**config.mk**
```make
export PLATFORM = ihp-sg13g2
export DESIGN_NAME = block_mean
export DESIGN_NICKNAME = d
export VERILOG_FILES = /design/src/rtl/wm_pkg.sv /design/src/rtl/block_mean.sv
export SDC_FILE = /design/constraint.sdc
export NUM_CORES = 1
export LEC_CHECK = 0
export ABC_CLOCK_PERIOD_IN_PS = 1900
export BUFFER_PORTS_ARGS = -buffer_cell sg13g2_buf_2
export CAP_MARGIN = 40
export CORE_MARGIN = 20
export CORE_UTILIZATION = 59
export DETAILED_ROUTE_END_ITERATION = 10
export PLACE_DENSITY = 0.77
export SYNTH_ARGS = -nofsm -noshare
export SYNTH_HDL_FRONTEND = slang
export SYNTH_SLANG_ARGS = --single-unit
export TNS_END_PERCENT = 5
```
**constraint.sdc**
```tcl
create_clock -name clk -period 1.9 [get_ports clk]
set_input_delay 0.19 -clock clk [delete_from_list [all_inputs] [get_ports clk]]
set_output_delay 0.19 -clock clk [all_outputs]
set_load 0.01 [all_outputs]
```
**src/rtl/wm_pkg.sv**
```systemverilog
// Shared watermarking defaults: block-mean / power-stage widths and FSM encodings.
package wm_pkg;

    localparam int MU_SIZE_DEF     = 10;
    localparam int PIXEL_WIDTH_DEF = 8;
    localparam int BLOCK_LOG2_DEF  = 3;

    typedef enum logic {
        BM_ACCUM = 1'b0,
        BM_HOLD  = 1'b1
    } bm_state_e;

endpackage

```
**src/rtl/block_mean.sv**
```systemverilog
// Accumulates one N*N luminance block and emits its normalized mean mu_k.
// Define BLOCK_MEAN_ROUND_EN for round-half-up (saturating) instead of truncation.
module block_mean
    import wm_pkg::*;
#(
    parameter int MU_SIZE     = MU_SIZE_DEF,
    parameter int PIXEL_WIDTH = PIXEL_WIDTH_DEF,
    parameter int BLOCK_LOG2  = BLOCK_LOG2_DEF
) (
    input  logic                   clk,
    input  logic                   rst,
    input  logic                   clr,
    input  logic                   pix_valid,
    input  logic [PIXEL_WIDTH-1:0] pix_data,
    output logic                   pix_ready,
    output logic                   mu_valid,
    input  logic                   mu_ready,
    output logic [MU_SIZE-1:0]     mu_k
);

    localparam int CW = 2 * BLOCK_LOG2;
    localparam int AW = PIXEL_WIDTH + CW;
    localparam int S  = AW - MU_SIZE;

    bm_state_e          state_q, state_d;
    logic [AW-1:0]      acc_q, acc_d;
    logic [CW-1:0]      cnt_q, cnt_d;
    logic [MU_SIZE-1:0] mu_q, mu_d;
    logic               last;
    logic [AW-1:0]      sum_nxt;
    logic [MU_SIZE-1:0] mu_calc;

    assign last    = (cnt_q == {CW{1'b1}});
    assign sum_nxt = acc_q + AW'(pix_data);

    // Scale the running sum including the pixel being accepted, so mu is ready on the last edge.
    generate
        if (S > 0) begin : g_shr
`ifdef BLOCK_MEAN_ROUND_EN
            localparam logic [AW:0] HALF = (AW+1)'(1) << (S - 1);
            logic [AW:0] rnd;
            assign rnd     = {1'b0, sum_nxt} + HALF;
            assign mu_calc = rnd[AW] ? {MU_SIZE{1'b1}} : MU_SIZE'(rnd >> S);
`else
            assign mu_calc = MU_SIZE'(sum_nxt >> S);
`endif
        end else if (S == 0) begin : g_eq
            assign mu_calc = sum_nxt;
        end else begin : g_shl
            localparam int LS = -S;
            assign mu_calc = {sum_nxt, {LS{1'b0}}};
        end
    endgenerate

    always_comb begin
        state_d = state_q;
        acc_d   = acc_q;
        cnt_d   = cnt_q;
        mu_d    = mu_q;
        if (clr) begin
            state_d = BM_ACCUM;
            acc_d   = '0;
            cnt_d   = '0;
            mu_d    = '0;
        end else if (state_q == BM_ACCUM) begin
            if (pix_valid) begin
                acc_d = sum_nxt;
                if (last) begin
                    state_d = BM_HOLD;
                    mu_d    = mu_calc;
                end else begin
                    cnt_d = cnt_q + CW'(1);
                end
            end
        end else if (mu_ready) begin
            state_d = BM_ACCUM;
            acc_d   = '0;
            cnt_d   = '0;
        end
    end

    always_ff @(posedge clk or negedge rst) begin
        if (!rst) begin
            state_q <= BM_ACCUM;
            acc_q   <= '0;
            cnt_q   <= '0;
            mu_q    <= '0;
        end else begin
            state_q <= state_d;
            acc_q   <= acc_d;
            cnt_q   <= cnt_d;
            mu_q    <= mu_d;
        end
    end

    assign pix_ready = (state_q == BM_ACCUM);
    assign mu_valid  = (state_q == BM_HOLD);
    assign mu_k      = mu_q;

endmodule

```
**ihp-sg13g2_excerpts/config.mk**
```make
# Some lines of ihp-sg13g2/config.mk
# A value set with ?= is a default, which the design's own settings replace.
export DONT_USE_CELLS += \
sg13g2_lgcp_1 \
sg13g2_sighold \
sg13g2_slgcp_1 \
sg13g2_dfrbp_2
export MIN_ROUTING_LAYER    ?= Metal2
export MAX_ROUTING_LAYER    ?= Metal5
```
**ihp-sg13g2_excerpts/tech.lef**
```lef
# Some lines of ihp-sg13g2/lef/sg13g2_tech.lef
LAYER Metal2
  TYPE ROUTING ;
  DIRECTION VERTICAL ;
  PITCH 0.48 ;
  WIDTH 0.20 ;
END Metal2
LAYER Metal3
  TYPE ROUTING ;
  DIRECTION HORIZONTAL ;
  PITCH 0.42 ;
  WIDTH 0.20 ;
END Metal3
LAYER Metal4
  TYPE ROUTING ;
  DIRECTION VERTICAL ;
  PITCH 0.48 ;
  WIDTH 0.20 ;
END Metal4
LAYER Metal5
  TYPE ROUTING ;
  DIRECTION HORIZONTAL ;
  PITCH 0.42 ;
  WIDTH 0.20 ;
END Metal5
# Some lines of ihp-sg13g2/lef/sg13g2_stdcell.lef
SITE CoreSite
  CLASS CORE ;
  SIZE 0.48 BY 3.78 ;
END CoreSite
```
**ihp-sg13g2_excerpts/setRC.tcl**
```tcl
# Some lines of ihp-sg13g2/setRC.tcl
# Resistance in kohm and capacitance in pF, per um of wire. Final timing uses extracted values instead.
set_layer_rc -layer Metal2 -resistance 2.53519E-03 -capacitance 1.69121E-04
set_layer_rc -layer Metal3 -resistance 1.54329E-03 -capacitance 1.82832E-04
set_layer_rc -layer Metal4 -resistance 6.31424E-04 -capacitance 1.66454E-04
set_layer_rc -layer Metal5 -resistance 6.84051E-04 -capacitance 8.57431E-05
set_wire_rc -signal -resistance 2.07259E-03 -capacitance 1.73072E-04
set_wire_rc -clock -resistance 2.48603E-03 -capacitance 1.44812E-04
```
**ihp-sg13g2_excerpts/cells.lib**
```liberty
/* Excerpt of the cell library that the flow read, with its values unchanged. It holds, for a
   selection of cell families, the type with the most instances after synthesis of the first run. It
   also covers part of the worst setup path after synthesis of the first run. Some of that path's
   arcs have their delay table, with only the index points near the path's slews and loads. Of an
   arc's conditions, only those that set its delay on the path are kept. Everything else is left
   out. */
/* ihp-sg13g2/lib/sg13g2_stdcell_typ_1p20V_25C.lib */
library (sg13g2_stdcell_typ_1p20V_25C) {
  delay_model : table_lookup;
  capacitive_load_unit (1,pf);
  leakage_power_unit : "1pW";
  time_unit : "1ns";
  voltage_unit : "1V";
  nom_temperature : 25;
  nom_voltage : 1.2;
  operating_conditions (sg13g2_stdcell_typ_1p20V_25C) {
    process : 1;
    temperature : 25;
    voltage : 1.2;
  }
  lu_table_template (TIMING_DELAY_7x7ds1) {
    variable_1 : input_net_transition;
    variable_2 : total_output_net_capacitance;
  }
  cell (sg13g2_a21oi_1) {
    area : 9.072;
    pin (Y) {
      direction : "output";
      function : "!((A1*A2)+B1)";
      timing () {
        related_pin : "A2";
        timing_sense : negative_unate;
        timing_type : combinational;
        cell_fall (TIMING_DELAY_7x7ds1) {
          index_1 ("0.0186, 0.0966");
          index_2 ("0.001, 0.0234");
          values ( \
            "0.0437264, 0.138243", \
            "0.0725252, 0.175583" \
          );
        }
      }
    }
    pin (A1) {
      direction : "input";
      capacitance : 0.00301392;
    }
    pin (A2) {
      direction : "input";
      capacitance : 0.00304949;
    }
    pin (B1) {
      direction : "input";
      capacitance : 0.00287829;
    }
  }
  cell (sg13g2_and4_2) {
    area : 16.3296;
    pin (X) {
      direction : "output";
      function : "(A*B*C*D)";
      timing () {
        related_pin : "A";
        timing_sense : positive_unate;
        timing_type : combinational;
        cell_rise (TIMING_DELAY_7x7ds1) {
          index_1 ("0.0186, 0.0966");
          index_2 ("0.001, 0.0468");
          values ( \
            "0.14227, 0.241777", \
            "0.174226, 0.273951" \
          );
        }
      }
    }
    pin (A) {
      direction : "input";
      capacitance : 0.00237367;
    }
    pin (B) {
      direction : "input";
      capacitance : 0.00249258;
    }
    pin (C) {
      direction : "input";
      capacitance : 0.00249039;
    }
    pin (D) {
      direction : "input";
      capacitance : 0.0024971;
    }
  }
  cell (sg13g2_buf_8) {
    area : 23.5872;
    pin (X) {
      direction : "output";
      function : "A";
      timing () {
        related_pin : "A";
        timing_sense : positive_unate;
        timing_type : combinational;
        cell_fall (TIMING_DELAY_7x7ds1) {
          index_1 ("0.0186, 0.0966");
          index_2 ("0.001, 0.1872, 0.312");
          values ( \
            "0.0630408, 0.128584, 0.164302", \
            "0.100198, 0.166951, 0.202729" \
          );
        }
      }
    }
    pin (A) {
      direction : "input";
      capacitance : 0.00856578;
    }
  }
  cell (sg13g2_dfrbpq_1) {
    area : 48.9888;
    cell_leakage_power : 510.516;
    pin (Q) {
      direction : "output";
      function : "IQ";
    }
    pin (CLK) {
      direction : "input";
      capacitance : 0.00276968;
    }
    pin (D) {
      direction : "input";
      capacitance : 0.00141962;
    }
    pin (RESET_B) {
      direction : "input";
      capacitance : 0.00508666;
    }
    ff (IQ,IQN) {
      clear : "RESET_B'";
      clocked_on : "CLK";
      next_state : "D";
    }
  }
  cell (sg13g2_nand2_1) {
    area : 7.2576;
    cell_leakage_power : 81.2456;
    pin (Y) {
      direction : "output";
      function : "!(A*B)";
    }
    pin (A) {
      direction : "input";
      capacitance : 0.00288593;
    }
    pin (B) {
      direction : "input";
      capacitance : 0.00297812;
    }
  }
  cell (sg13g2_nor3_2) {
    area : 16.3296;
    pin (Y) {
      direction : "output";
      function : "!(A+B+C)";
      timing () {
        related_pin : "A";
        timing_sense : negative_unate;
        timing_type : combinational;
        cell_rise (TIMING_DELAY_7x7ds1) {
          index_1 ("0.0186, 0.0966");
          index_2 ("0.001, 0.0468");
          values ( \
            "0.0698204, 0.274513", \
            "0.0948904, 0.301871" \
          );
        }
      }
    }
    pin (A) {
      direction : "input";
      capacitance : 0.00575969;
    }
    pin (B) {
      direction : "input";
      capacitance : 0.0057518;
    }
    pin (C) {
      direction : "input";
      capacitance : 0.00557185;
    }
  }
  cell (sg13g2_o21ai_1) {
    area : 9.072;
    cell_leakage_power : 126.64;
    pin (Y) {
      direction : "output";
      function : "!((A1+A2)*B1)";
    }
    pin (A1) {
      direction : "input";
      capacitance : 0.00337155;
    }
    pin (A2) {
      direction : "input";
      capacitance : 0.0033406;
    }
    pin (B1) {
      direction : "input";
      capacitance : 0.00320963;
    }
  }
  cell (sg13g2_or2_1) {
    area : 9.072;
    pin (X) {
      direction : "output";
      function : "(A+B)";
      timing () {
        related_pin : "B";
        timing_sense : positive_unate;
        timing_type : combinational;
        cell_rise (TIMING_DELAY_7x7ds1) {
          index_1 ("0.0186, 0.0966");
          index_2 ("0.001, 0.0234");
          values ( \
            "0.0521907, 0.117816", \
            "0.0863646, 0.152687" \
          );
        }
      }
    }
    pin (A) {
      direction : "input";
      capacitance : 0.00246875;
    }
    pin (B) {
      direction : "input";
      capacitance : 0.00229712;
    }
  }
  cell (sg13g2_xnor2_1) {
    area : 14.5152;
    pin (Y) {
      direction : "output";
      function : "!(A^B)";
      timing () {
        related_pin : "B";
        timing_sense : positive_unate;
        timing_type : combinational;
        when : "A";
        cell_rise (TIMING_DELAY_7x7ds1) {
          index_1 ("0.0186, 0.0966");
          index_2 ("0.001, 0.0234");
          values ( \
            "0.0680719, 0.134896", \
            "0.100331, 0.168662" \
          );
        }
      }
    }
    pin (A) {
      direction : "input";
      capacitance : 0.00562179;
    }
    pin (B) {
      direction : "input";
      capacitance : 0.00508831;
    }
  }
}
```
Word level (Yosys, flattened, before mapping)
Cells that the tools add are included.
{"block": "op_classes", "n_addsub": 2, "bitwise": 1, "muxes": 18, "n_reduce_logical": 6, "n_eq_ne": 4}
{"op": "two-way mux 14 bit", "n": 4}
{"op": "two-way mux 10 bit", "n": 4}
{"op": "two-way mux 6 bit", "n": 5}
{"op": "adder 14 x 8 -> 14 bit", "n": 1}
{"op": "adder 6 x 1 -> 6 bit, second input constant", "n": 1}
{"op": "equality test 6 bit, second input constant", "n": 1}
{"op": "inequality test 3 bit, second input constant", "n": 2}
{"op": "AND reduction 3 bit", "n": 2}
{"op": "two-way mux 1 bit", "n": 5}
{"op": "nonzero test 2 bit", "n": 2}
{"op": "nonzero test 3 bit", "n": 1}
{"op": "inequality test 2 bit, second input constant", "n": 1}
{"op": "AND reduction 2 bit", "n": 1}
{"op": "inverter 1 bit", "n": 1}
{"block": "totals", "regBits": 31, "out_inout_bits": 12, "word_cells": 35, "in_bits": 13}

Logic depth before layout (Yosys ltp)
Gate-level depths: netlist of the first run.
{"block": "depth", "ltp_word": 5, "depth_mapped": 9, "mapped_depth_nobuf": 7}

Worst setup path after synthesis of the first run
Ideal clock, no wire load.
{"block": "synth_path", "kind": "input to register", "startpoint": "in pix_data[5]", "endpoint": "reg mu_q[5] (netlist: mu_k[5])", "required_time_ps": 1765, "arrival_ps": 1172, "slack_ps": 593, "path_stages": 9, "n_path_buf": 2, "setup_time_ps": 135, "path_cell_list": "buf_8 > a22oi_1 > or2_1 > and4_2 > nor3_1 > nor3_2 > buf_8 > xnor2_1 > a21oi_1"}
{"block": "synth_via", "elab_chain_cells": 5}
{"item": "start: declaration", "line_no": "block_mean.sv:14", "rtl": "input logic [PIXEL_WIDTH-1:0] pix_data,"}
{"item": "adder 14 x 8 -> 14 bit", "line_no": "block_mean.sv:34", "rtl": "assign sum_nxt = acc_q + AW'(pix_data);"}
{"item": "two-way mux 10 bit", "line_no": "block_mean.sv:68", "rtl": "if (last) begin"}
{"item": "two-way mux 10 bit", "line_no": "block_mean.sv:66", "rtl": "if (pix_valid) begin"}
{"item": "two-way mux 10 bit", "line_no": "block_mean.sv:65", "rtl": "end else if (state_q == BM_ACCUM) begin"}
{"item": "two-way mux 10 bit", "line_no": "block_mean.sv:60", "rtl": "if (clr) begin"}
{"item": "end signal: assignment", "line_no": "block_mean.sv:92", "rtl": "mu_q <= mu_d;"}
{"item": "end: declaration", "line_no": "block_mean.sv:28", "rtl": "logic [MU_SIZE-1:0] mu_q, mu_d;"}
Every way passes these cells. The select of a mux whose other input is x is not followed.
A chain may end at the register's enable or synchronous reset.

Final worst setup path of the first run
{"block": "layout_path", "startpoint": "reg acc_q[4]", "endpoint": "reg mu_q[5] (netlist: mu_k[5])"}
{"block": "layout_via", "elab_chain_cells": 5}
{"item": "start: declaration", "line_no": "block_mean.sv:26", "rtl": "logic [AW-1:0] acc_q, acc_d;"}
{"item": "start signal: assignment", "line_no": "block_mean.sv:85", "rtl": "acc_q <= '0;"}
{"item": "start signal: assignment", "line_no": "block_mean.sv:90", "rtl": "acc_q <= acc_d;"}
{"item": "adder 14 x 8 -> 14 bit", "line_no": "block_mean.sv:34"}
{"item": "two-way mux 10 bit", "line_no": "block_mean.sv:68"}
{"item": "two-way mux 10 bit", "line_no": "block_mean.sv:66"}
{"item": "two-way mux 10 bit", "line_no": "block_mean.sv:65"}
{"item": "two-way mux 10 bit", "line_no": "block_mean.sv:60"}
Every way passes these cells. The select of a mux whose other input is x is not followed.

The excerpt's cells in the synthesized netlist of the first run
{"lib_cell": "o21ai_1", "n": 32, "total_area_um2": 290.3}
{"lib_cell": "dfrbpq_1", "n": 31, "total_area_um2": 1518.7}
{"lib_cell": "nand2_1", "n": 31, "total_area_um2": 225.0}
{"lib_cell": "a21oi_1", "n": 20, "total_area_um2": 181.4}
{"lib_cell": "xnor2_1", "n": 5, "total_area_um2": 72.6}
{"lib_cell": "or2_1", "n": 5, "total_area_um2": 45.4}
{"lib_cell": "buf_8", "n": 2, "total_area_um2": 47.2}
{"lib_cell": "and4_2", "n": 1, "total_area_um2": 16.3}
{"lib_cell": "nor3_2", "n": 1, "total_area_um2": 16.3}
{"lib_cell": "types not in the excerpt (25)", "n": 145, "total_area_um2": 1418.7}
{"lib_cell": "total", "n": 273, "total_area_um2": 3831.8}

Cell delays on the worst setup path before layout of the first run
Ideal clock, no wire load.
{"block": "synth_path_start", "kind": "input to register", "port_arrival_ns": 0.1900}
{"lib_cell": "buf_8", "pins": "A to X", "edges": "fall to fall", "input_slew_ns": 0.0000, "fanout": 9, "output_load_pF": 0.0284, "arc_delay_ns": 0.0638}
{"lib_cell": "a22oi_1", "pins": "B1 to Y", "edges": "fall to rise", "input_slew_ns": 0.0256, "fanout": 2, "output_load_pF": 0.0053, "arc_delay_ns": 0.0855}
{"lib_cell": "or2_1", "pins": "B to X", "edges": "rise to rise", "input_slew_ns": 0.0859, "fanout": 2, "output_load_pF": 0.0053, "arc_delay_ns": 0.0943}
{"lib_cell": "and4_2", "pins": "A to X", "edges": "rise to rise", "input_slew_ns": 0.0340, "fanout": 4, "output_load_pF": 0.0131, "arc_delay_ns": 0.1749}
{"lib_cell": "nor3_1", "pins": "B to Y", "edges": "rise to fall", "input_slew_ns": 0.0617, "fanout": 1, "output_load_pF": 0.0058, "arc_delay_ns": 0.0558}
{"lib_cell": "nor3_2", "pins": "A to Y", "edges": "fall to rise", "input_slew_ns": 0.0452, "fanout": 10, "output_load_pF": 0.0317, "arc_delay_ns": 0.2162}
{"lib_cell": "buf_8", "pins": "A to X", "edges": "rise to rise", "input_slew_ns": 0.2325, "fanout": 10, "output_load_pF": 0.0376, "arc_delay_ns": 0.1469}
{"lib_cell": "xnor2_1", "pins": "B to Y", "edges": "rise to rise", "input_slew_ns": 0.0414, "fanout": 1, "output_load_pF": 0.0031, "arc_delay_ns": 0.0838}
{"lib_cell": "a21oi_1", "pins": "A2 to Y", "edges": "rise to fall", "input_slew_ns": 0.0609, "fanout": 1, "output_load_pF": 0.0014, "arc_delay_ns": 0.0612}
{"block": "synth_path_end", "arrival_ns": 1.1723, "required_time_ns": 1.7652, "slack_ns": 0.5929}

==> results.py, run 1 <==
metrics = {
    "yosys": {
        "synth_area_leaders": "dfrbpq_1, o21ai_1, nand3_1",
        "synthCells": 273,
        "avgSynthCellArea_um2": 14.0,
        "yosys_register_bits": 31,
        "synth_top_area_share_pct": 39.6,
        "synthFlopType": "dfrbpq_1",
        "yosys_warnings": 1,
        "ys_seq_area_share_pct": 39.6,
        "yosysUniqueCellTypes": 34,
        "synth_common_cells": "o21ai_1, dfrbpq_1, nand2_1",
        "netlist_area_um2": 3830,
        "yosysMostFrequentCell": "o21ai_1",
        "syn_nets": 286,
        "synth_largest_area_cell": "dfrbpq_1",
    },
    "sta": {
        "finalMaxSlewViolations": 0,
        "skew_ns": 0.00425,
        "period_share_pct": 80.2,
        "max_slew.worst_pin.slew_ns": 0.279,
        "fmax_ghz": 0.656,
        "drv_fanout": 0,
        "hold_ws_ns": 0.167,
        "slew_headroom_pct": 88.9,
        "fin_setup_tns_ns": 0,
        "post-route-min-period_ns": 1.52,
        "setup_viol": 0,
        "hold_viol": 0,
        "rsz0062_at_grt": "no",
    },
    "run": {
        "maxCapViolations": 0,
    },
    "setup_path": {
        "timing.rr.start": "acc_q[4]",
        "reg2reg_depth": 9,
        "worstPathRequired_ns": 1.99,
        "critical_path_class": "register to register",
        "reg2reg_slack_ns": 0.38,
        "worst-path-max-fanout": 8,
        "cp-end-kind": "register",
        "arrival_ns": 1.61,
        "cp-start-kind": "register",
        "rr_endpoint": "mu_k[5]",
    },
    "floorplanning": {
        "dieArea_um2": 14500,
        "ios": 25,
        "n_tap_cell": 0,
        "fp.dieW_um": 121,
        "rows": 20,
        "start_util_pct": 63.2,
        "die_y_um": 121,
        "core_area_um2": 6060,
    },
    "placement": {
        "gp_congestion": 0.474,
        "hpwlAfterDp_um": 5460,
        "io_buffer_count": 24,
    },
    "layout": {
        "nFillCells": 298,
        "area_growth_pct": 9.90,
        "diodes": 0,
        "drive_gt1_share_pct": 15.2,
        "final_nets": 329,
    },
    "clock_network": {
        "htree_levels": 3,
        "postCtsHoldBufs": 0,
        "cts_setup_buffers": 0,
        "root_buffer": "buf_4",
        "cts_buffers": 9,
        "cts_resized": 0,
        "worstSkewPairLatency_ns": 0.22,
        "cts_tree": "done",
        "clock_path_buffers": 2,
        "cts.sinks": 31,
        "path_clk_slew_ns": 0.04,
    },
    "power_and_ir_drop": {
        "powerDensity_nw_per_um2": 351,
        "finalPower_uw": 1480,
        "ir_worst_vdd_v": 0.00567,
        "p_leak_uw": 0.136,
    },
    "global_routing": {
        "grtUsageTotal_pct": 7.02,
        "antenna_found_initial": 0,
        "grt_pass1_wl_um": 11500,
        "grt_pass1_vias": 1973,
        "grt_max_degree": 9,
        "grt_overflow": 0,
    },
    "route": {
        "firstDrtPassIters": 4,
        "first_iter_violations": 141,
        "ant_nets": 0,
        "drc": 0,
        "totalWireLength_um": 6980,
        "via_per_inst": 6.47,
        "wl_per_cell_um": 22.2,
        "detailroute.via_count": 2039,
    },
    "min_path": {
        "min_path_type": "input port to async pin",
    },
    "status": {
        "status": "completed",
    },
}
-- sequential cells by signal, summed over array words and instances (netlist names) --
signal / flops
acc_q: 14
cnt_q: 6
mu_k: 10
mu_valid: 1
-- worst max-delay path by stage --
stage,depth (start not counted),end,startpoint
final,9,mu_k[5],acc_q[4]
after global routing,9,mu_k[5],acc_q[4]
after CTS,9,mu_k[5],acc_q[4]
after detailed placement,10,mu_k[5],pix_data[0]
after global placement,10,mu_k[5],pix_data[4]
after floorplan,9,mu_k[5],pix_data[5]
-- power breakdown --
group | internal [uW] | switching (uW)
Sequential | 929 | 30.2
Combinational | 73.0 | 123
Clock | 174 | 149
-- critical path, stage by stage, from the launching register on --
cell      delay, ns
dfrbpq_1       0.24
a22oi_1        0.14
or2_1          0.11
and4_2         0.19
nor3_1         0.06
nor3_2         0.17
buf_1          0.19
buf_1          0.13
xnor2_1        0.10
a21oi_1        0.07
-- routing by layer --
metal,wire length (um),vias to the layer above,track usage [%]
Metal1,-,1082,-
Metal2,3860,893,19.2
Metal3,2770,64,9.99
Metal4,352,0,0
Metal5,0,-,0
-- per-stage QoR --
stage / util [%] / instances / worst slack, ns / area [um2]
2_1_floorplan: - / 273 / 0.593 / 3830
3_3_place_gp: 67.2 / 305 / 0.418 / 4080
3_5_place_dp: 67.2 / 305 / 0.389 / 4080
4_1_cts: 69.5 / 315 / 0.398 / 4210
5_1_grt: 69.5 / 315 / 0.251 / 4210
6_report: 69.5 / 315 / 0.376 / 4210
-- cell type report --
type | count | area [um2] | area share, %
clock buffers | 9 | 131 | 3.10
flip-flops and latches | 31 | 1520 | 36.1
clock inverters | 1 | 5.44 | 0.129
inverters | 15 | 83.5 | 1.98
multi-input cells | 219 | 2140 | 50.8
repair buffers | 40 | 334 | 7.93
-- layout by cell type (no fill, tap or decap), types with 9 or more instances in the layout --
master,count
a21oi_1,20
buf_1,16
buf_2,24
buf_4,9
dfrbpq_1,31
inv_1,15
nand2_1,31
nand3_1,26
nand4_1,9
nor2_1,24
nor3_1,11
o21ai_1,32
-- cells by family (layout without fill, tap and decap cells) --
family,Yosys count,in the layout,share of synthesized area [%]
XOR/XNOR,8,8,3.03
flip-flops,31,31,39.6
multiplexers,3,3,1.42
AND/OR/NAND/NOR,140,140,33.9
AO/OA/AOI/OAI,68,68,17.5
buffers and inverters,23,65,4.55
Power figures use the tool's default switching activity.
==> run 2: changes to the inputs <==
ABC_AREA = 1   (was not set)
ABC_CLOCK_PERIOD_IN_PS = 1200   (was 1900)
CORE_UTILIZATION = 51   (was 59)
PLACE_DENSITY = 0.73   (was 0.77)
clock period = 1.2 ns   (was 1.9 ns; I/O delays follow)
==> results.py, run 2 <==
metrics = {
    "yosys": {
        "ys_seq_area_share_pct": 50.8,
        "synth_area_leaders": "dfrbpq_1, nand2_1, o21ai_1",
        "yosys.area_share.simple_pct": 25.8,
        "yosysUniqueCellTypes": 19,
        "synth_top_area_share_pct": 50.8,
        "synth_xor_area_share_pct": 2.43,
        "syn_nets": 222,
        "avgSynthCellArea_um2": 14.3,
        "netlist_area_um2": 2990,
        "yosys_register_bits": 31,
        "synth_compound_area_share_pct": 14.9,
        "synth_comb_area_leader": "simple AND/OR/NAND/NOR gates",
        "synth_largest_area_cell": "dfrbpq_1",
        "synthMuxAreaShare_pct": 0,
        "yosys_warnings": 1,
        "yosysMostFrequentCell": "nand2_1",
        "synthCells": 209,
        "synth_common_cells": "nand2_1, inv_1, dfrbpq_1",
        "synthFlopType": "dfrbpq_1",
    },
    "floorplanning": {
        "n_tap_cell": 0,
        "core_area_um2": 5480,
        "die_y_um": 117,
        "ios": 25,
        "dieArea_um2": 13600,
        "start_util_pct": 54.5,
        "rows": 19,
        "fp.dieW_um": 117,
    },
    "placement": {
        "io_buffer_count": 24,
        "hpwlAfterDp_um": 4120,
        "detailed_place.area_um2": 3470,
        "gp_congestion": 0.517,
    },
    "global_routing": {
        "grt_max_degree": 9,
        "grtUsageTotal_pct": 5.81,
        "metal3_usage_pct": 9.73,
        "grt_pass1_vias": 1543,
        "grtUsagemetal2_pct": 14.0,
        "busiest_layer": "Metal2",
        "grt_overflow": 0,
        "grt_pass1_wl_um": 8730,
        "metal4_usage_pct": 0,
        "antenna_found_initial": 0,
    },
    "setup_path": {
        "worstPathRequired_ns": 1.28,
        "arrival_ns": 1.44,
        "worst-path-max-fanout": 4,
        "cp-start-kind": "register",
        "critical_path_class": "register to register",
        "cp-end-kind": "register",
    },
    "sta": {
        "finalMaxSlewViolations": 0,
        "fin_setup_tns_ns": -1.65,
        "worst_slack_ns": -0.155,
        "post-route-min-period_ns": 1.35,
        "drv_fanout": 0,
        "period_share_pct": 113,
        "skew_ns": 0.00765,
        "hold_ws_ns": 0.134,
        "hold_viol": 0,
        "rsz0062_at_grt": "yes",
        "slew_headroom_pct": 90.7,
        "max_slew.worst_pin.slew_ns": 0.232,
        "setup_viol": 14,
        "fmax_ghz": 0.738,
    },
    "clock_network": {
        "cts_buffers": 9,
        "root_buffer": "buf_4",
        "path_clk_slew_ns": 0.04,
        "htree_levels": 3,
        "clock_path_buffers": 2,
        "worstSkewPairLatency_ns": 0.22,
        "cts.sinks": 31,
        "postCtsHoldBufs": 0,
        "cts_tree": "done",
    },
    "route": {
        "wl_per_cell_um": 19.0,
        "drc": 0,
        "detailroute.via_count": 1557,
        "via_per_inst": 5.48,
        "ant_nets": 0,
        "firstDrtPassIters": 4,
        "totalWireLength_um": 5400,
        "first_iter_violations": 39,
    },
    "min_path": {
        "min_path_type": "input port to async pin",
    },
    "power_and_ir_drop": {
        "p_leak_uw": 0.128,
        "finalPower_uw": 2420,
        "ir_worst_vdd_v": 0.00520,
        "powerDensity_nw_per_um2": 656,
    },
    "status": {
        "violations": "negative setup slack",
        "status": "finished, violations left",
    },
    "layout": {
        "area_growth_pct": 23.6,
        "design_area_um2": 3690,
        "final_nets": 298,
        "largest_register_ffs": 14,
        "diodes": 0,
        "post-route-util_pct": 67.4,
        "regMostFlops": "acc_q",
        "final_cell_mix": "buf_1, nand2_1, inv_1",
        "layout_commonest_cell": "buf_1",
        "drive_gt1_share_pct": 21.1,
    },
    "run": {
        "maxCapViolations": 0,
    },
}
[run 2: cell count changes after synthesis, sizes merged, moves of 7 or more]
cell	previous run	this run
nand3	26	9
buf	8	0
o21ai	32	25
nand2	31	54
inv	15	33
a21o	8	1
nor2	26	17
nor3	12	3
[run 2: final timing paths]
kind                               start   endpoint  slack [ns]  cells after the start
worst max-delay path            acc_q[0]  acc_q[12]       -0.15                     15
worst min-delay path                 rst   cnt_q[4]        0.13                      1
worst max register to register  acc_q[0]  acc_q[12]       -0.15                     15
worst min register to register   mu_k[7]    mu_k[7]        0.29                      2
max in group asynchronous            rst    mu_k[2]        0.76                      2
min in group clk                mu_ready   mu_valid        0.14                      4
[run 2: where the power goes]
group,switching (uW),internal (uW)
sequential,36.6,1520
combinational,202,149
clock,237,276
total,475,1950
[run 2: kinds of logic after synthesis]
group,after synthesis
simple gates,93
compound gates,47
buf+inv,33
flops,31
xor+xnor,5
[run 2: metrics by stage]
| stage | std cells | worst slack (ns) |
|---|---|---|
| floorplan | 209 | -0.0805 |
| global placement | 269 | -0.0924 |
| detailed placement | 269 | -0.150 |
| CTS | 282 | -0.148 |
| global route | 284 | -0.263 |
| finish | 284 | -0.155 |
[run 2: worst max-delay path, cell delays in order, from the launching register on]
cell      delay [ns]
dfrbpq_1        0.19
nand2_2         0.05
o21ai_1         0.13
nand2_2         0.08
nand2_2         0.04
nand2_2         0.05
nand2_2         0.03
nand3_1         0.10
nand2_2         0.05
nand2_2         0.07
nand2_2         0.06
buf_1           0.08
nand3_1         0.08
a21oi_2         0.10
nand2_2         0.05
o21ai_1         0.05
[run 2: timing repair]
item,CTS,global route
pin swaps,3,4
gates resized for setup,5,9
setup buffers,3,2
setup endpoints to repair,14,24
[run 2: routing by layer]
layer	share of wire, %	vias up	wire length (um)
Metal4	3.2	0	174
Metal3	48	29	2580
Metal1	-	853	-
Metal5	0	-	0
Metal2	49	675	2650
[run 2: area by class of cell]
cell class	instances	area (um2)
Fill cell	284	1790
Sequential cell	31	1520
Multi-Input combinational cell	145	1330
Timing Repair Buffer	65	523
Inverter	33	181
Clock buffer	9	131
Clock inverter	1	5.44
==> run 3: changes to the inputs <==
REMOVE_ABC_BUFFERS = 1   (was not set)
==> results.py, run 3 (synthesized netlist as in run 2, its figures left out) <==
metrics = {
    "status": {
        "status": "finished, violations left",
        "violations": "negative setup slack",
    },
    "global_routing": {
        "grt_pass1_vias": 1583,
        "antenna_found_initial": 0,
        "grtUsageTotal_pct": 5.77,
        "grt_overflow": 0,
        "grt_max_degree": 9,
        "grt_pass1_wl_um": 8700,
    },
    "route": {
        "first_iter_violations": 56,
        "wl_per_cell_um": 18.5,
        "firstDrtPassIters": 4,
        "wl_metal3_um": 2500,
        "totalWireLength_um": 5260,
        "detailroute.via_count": 1525,
        "ant_nets": 0,
        "wl_metal4_um": 165,
        "drc": 0,
        "via_per_inst": 5.37,
        "wl_metal2_um": 2600,
    },
    "clock_network": {
        "htree_levels": 3,
        "cts.sinks": 31,
        "postCtsHoldBufs": 0,
        "worstSkewPairLatency_ns": 0.22,
        "path_clk_slew_ns": 0.04,
        "cts_tree": "done",
        "clock_path_buffers": 2,
        "root_buffer": "buf_4",
        "cts_buffers": 9,
    },
    "floorplanning": {
        "core_area_um2": 5480,
        "die_y_um": 117,
        "rows": 19,
        "ios": 25,
        "fp.dieW_um": 117,
        "n_tap_cell": 0,
        "dieArea_um2": 13600,
        "start_util_pct": 54.5,
    },
    "sta": {
        "fin_setup_tns_ns": -1.70,
        "hold_ws_ns": 0.126,
        "setup_viol": 15,
        "hold_viol": 0,
        "post-route-min-period_ns": 1.36,
        "slew_headroom_pct": 90.3,
        "period_share_pct": 113,
        "skew_ns": 0.00317,
        "max_slew.worst_pin.slew_ns": 0.244,
        "drv_fanout": 0,
        "fmax_ghz": 0.737,
        "worst_slack_ns": -0.156,
        "finalMaxSlewViolations": 0,
        "rsz0062_at_grt": "yes",
    },
    "power_and_ir_drop": {
        "intPower_uw": 1950,
        "p_sw_share_pct": 19.0,
        "p_clk_share_pct": 21.0,
        "ir_worst_vdd_v": 0.0102,
        "p_leak_uw": 0.131,
        "pwr-share-comb_pct": 14.0,
        "netSwitchingPower_uw": 458,
        "powerDensity_nw_per_um2": 651,
        "seqPwrFrac_pct": 64.9,
    },
    "layout": {
        "drive_gt1_share_pct": 20.8,
        "area_growth_pct": 23.6,
        "design_area_um2": 3690,
        "diodes": 0,
        "nFillCells": 288,
        "regMostFlops": "acc_q",
        "final_cell_mix": "nand2_1, buf_1, inv_1",
        "largest_register_ffs": 14,
        "final_cells": 284,
        "final_nets": 298,
    },
    "setup_path": {
        "cpMaxStageDelayCell": "dfrbpq_2",
        "path_cells": "nand2_2 -> o21ai_1 -> nand2_2 -> nand2_2 -> nand2_2 -> nand2_2 -> nand3_1 -> nand2_2 -> nand2_2 -> nand2_2 -> buf_1 -> nand3_1 -> a21oi_2 -> nand3_1 -> nand2_1",
        "max_stage_delay_ns": 0.19,
        "worst-path-max-fanout": 4,
        "cp-end-kind": "register",
        "cp_common_cell": "nand2_2",
        "cp-start-kind": "register",
        "worstPathRequired_ns": 1.31,
        "critical_path_class": "register to register",
        "arrival_ns": 1.46,
    },
    "placement": {
        "placed_cells": 271,
        "gp_congestion": 0.518,
        "io_buffer_count": 24,
        "hpwlAfterDp_um": 4150,
        "detailed_place.area_um2": 3480,
    },
    "run": {
        "maxCapViolations": 0,
    },
    "min_path": {
        "min_path_type": "input port to async pin",
    },
}
## run 3: power groups by stage
stage          sequential, uW  clock, uW  combinational, uW
2_1_floorplan            1580          0                185
3_3_place_gp             1570          0                322
3_5_place_dp             1570          0                328
4_1_cts                  1560        525                333
5_1_grt                  1570        569                384
6_report                 1560        506                338
## run 3: critical path: cells and delay by family, from the launching register on
family | cells | cell delay, ns
AOI/OAI and AO/OA | 2 | 0.23
buffers and inverters | 1 | 0.07
DFF | 1 | 0.19
and+or+nand+nor | 12 | 0.75
## run 3: worst paths after layout
kind                       startpoint        to  slack [ns]  cells past startpoint
max                          acc_q[0]   mu_k[8]       -0.16                     15
max reg2reg                  acc_q[0]   mu_k[8]       -0.16                     15
max in group asynchronous         rst   mu_k[2]        0.76                      2
min in group clk             mu_ready  mu_valid        0.14                      4
min                               rst  cnt_q[5]        0.13                      1
min reg2reg                   mu_k[7]   mu_k[7]        0.29                      2
## run 3: metal layers
metal,vias to the layer above,global-route usage (%),part of all wire (%)
Metal4,0,0,3.1
Metal2,637,13.3,49
Metal1,854,-,-
Metal5,-,0,0
Metal3,34,10.2,47
## run 3: per-stage QoR
step	power [uW]	setup slack [ns]	util, %
floorplan	1760	-0.0881	-
global placement	1890	-0.0927	63.6
detailed placement	1900	-0.131	63.6
CTS	2420	-0.124	66.5
global route	2520	-0.294	67.4
finish	2400	-0.156	67.4
## run 3: repair_timing
| item | CTS | global route |
|---|---|---|
| pin swaps | 2 | 3 |
| setup buffers | 1 | 2 |
| resized for setup | 6 | 7 |
| endpoints found under the setup margin | 16 | 24 |
## run 3: cell type report
type | instances | area, um2 | share of cell area (%)
Inverter | 33 | 181 | 4.91
Multi-Input combinational cell | 145 | 1320 | 35.8
Clock inverter | 1 | 5.44 | 0.147
Sequential cell | 31 | 1520 | 41.2
Timing Repair Buffer | 65 | 533 | 14.4
Clock buffer | 9 | 131 | 3.54
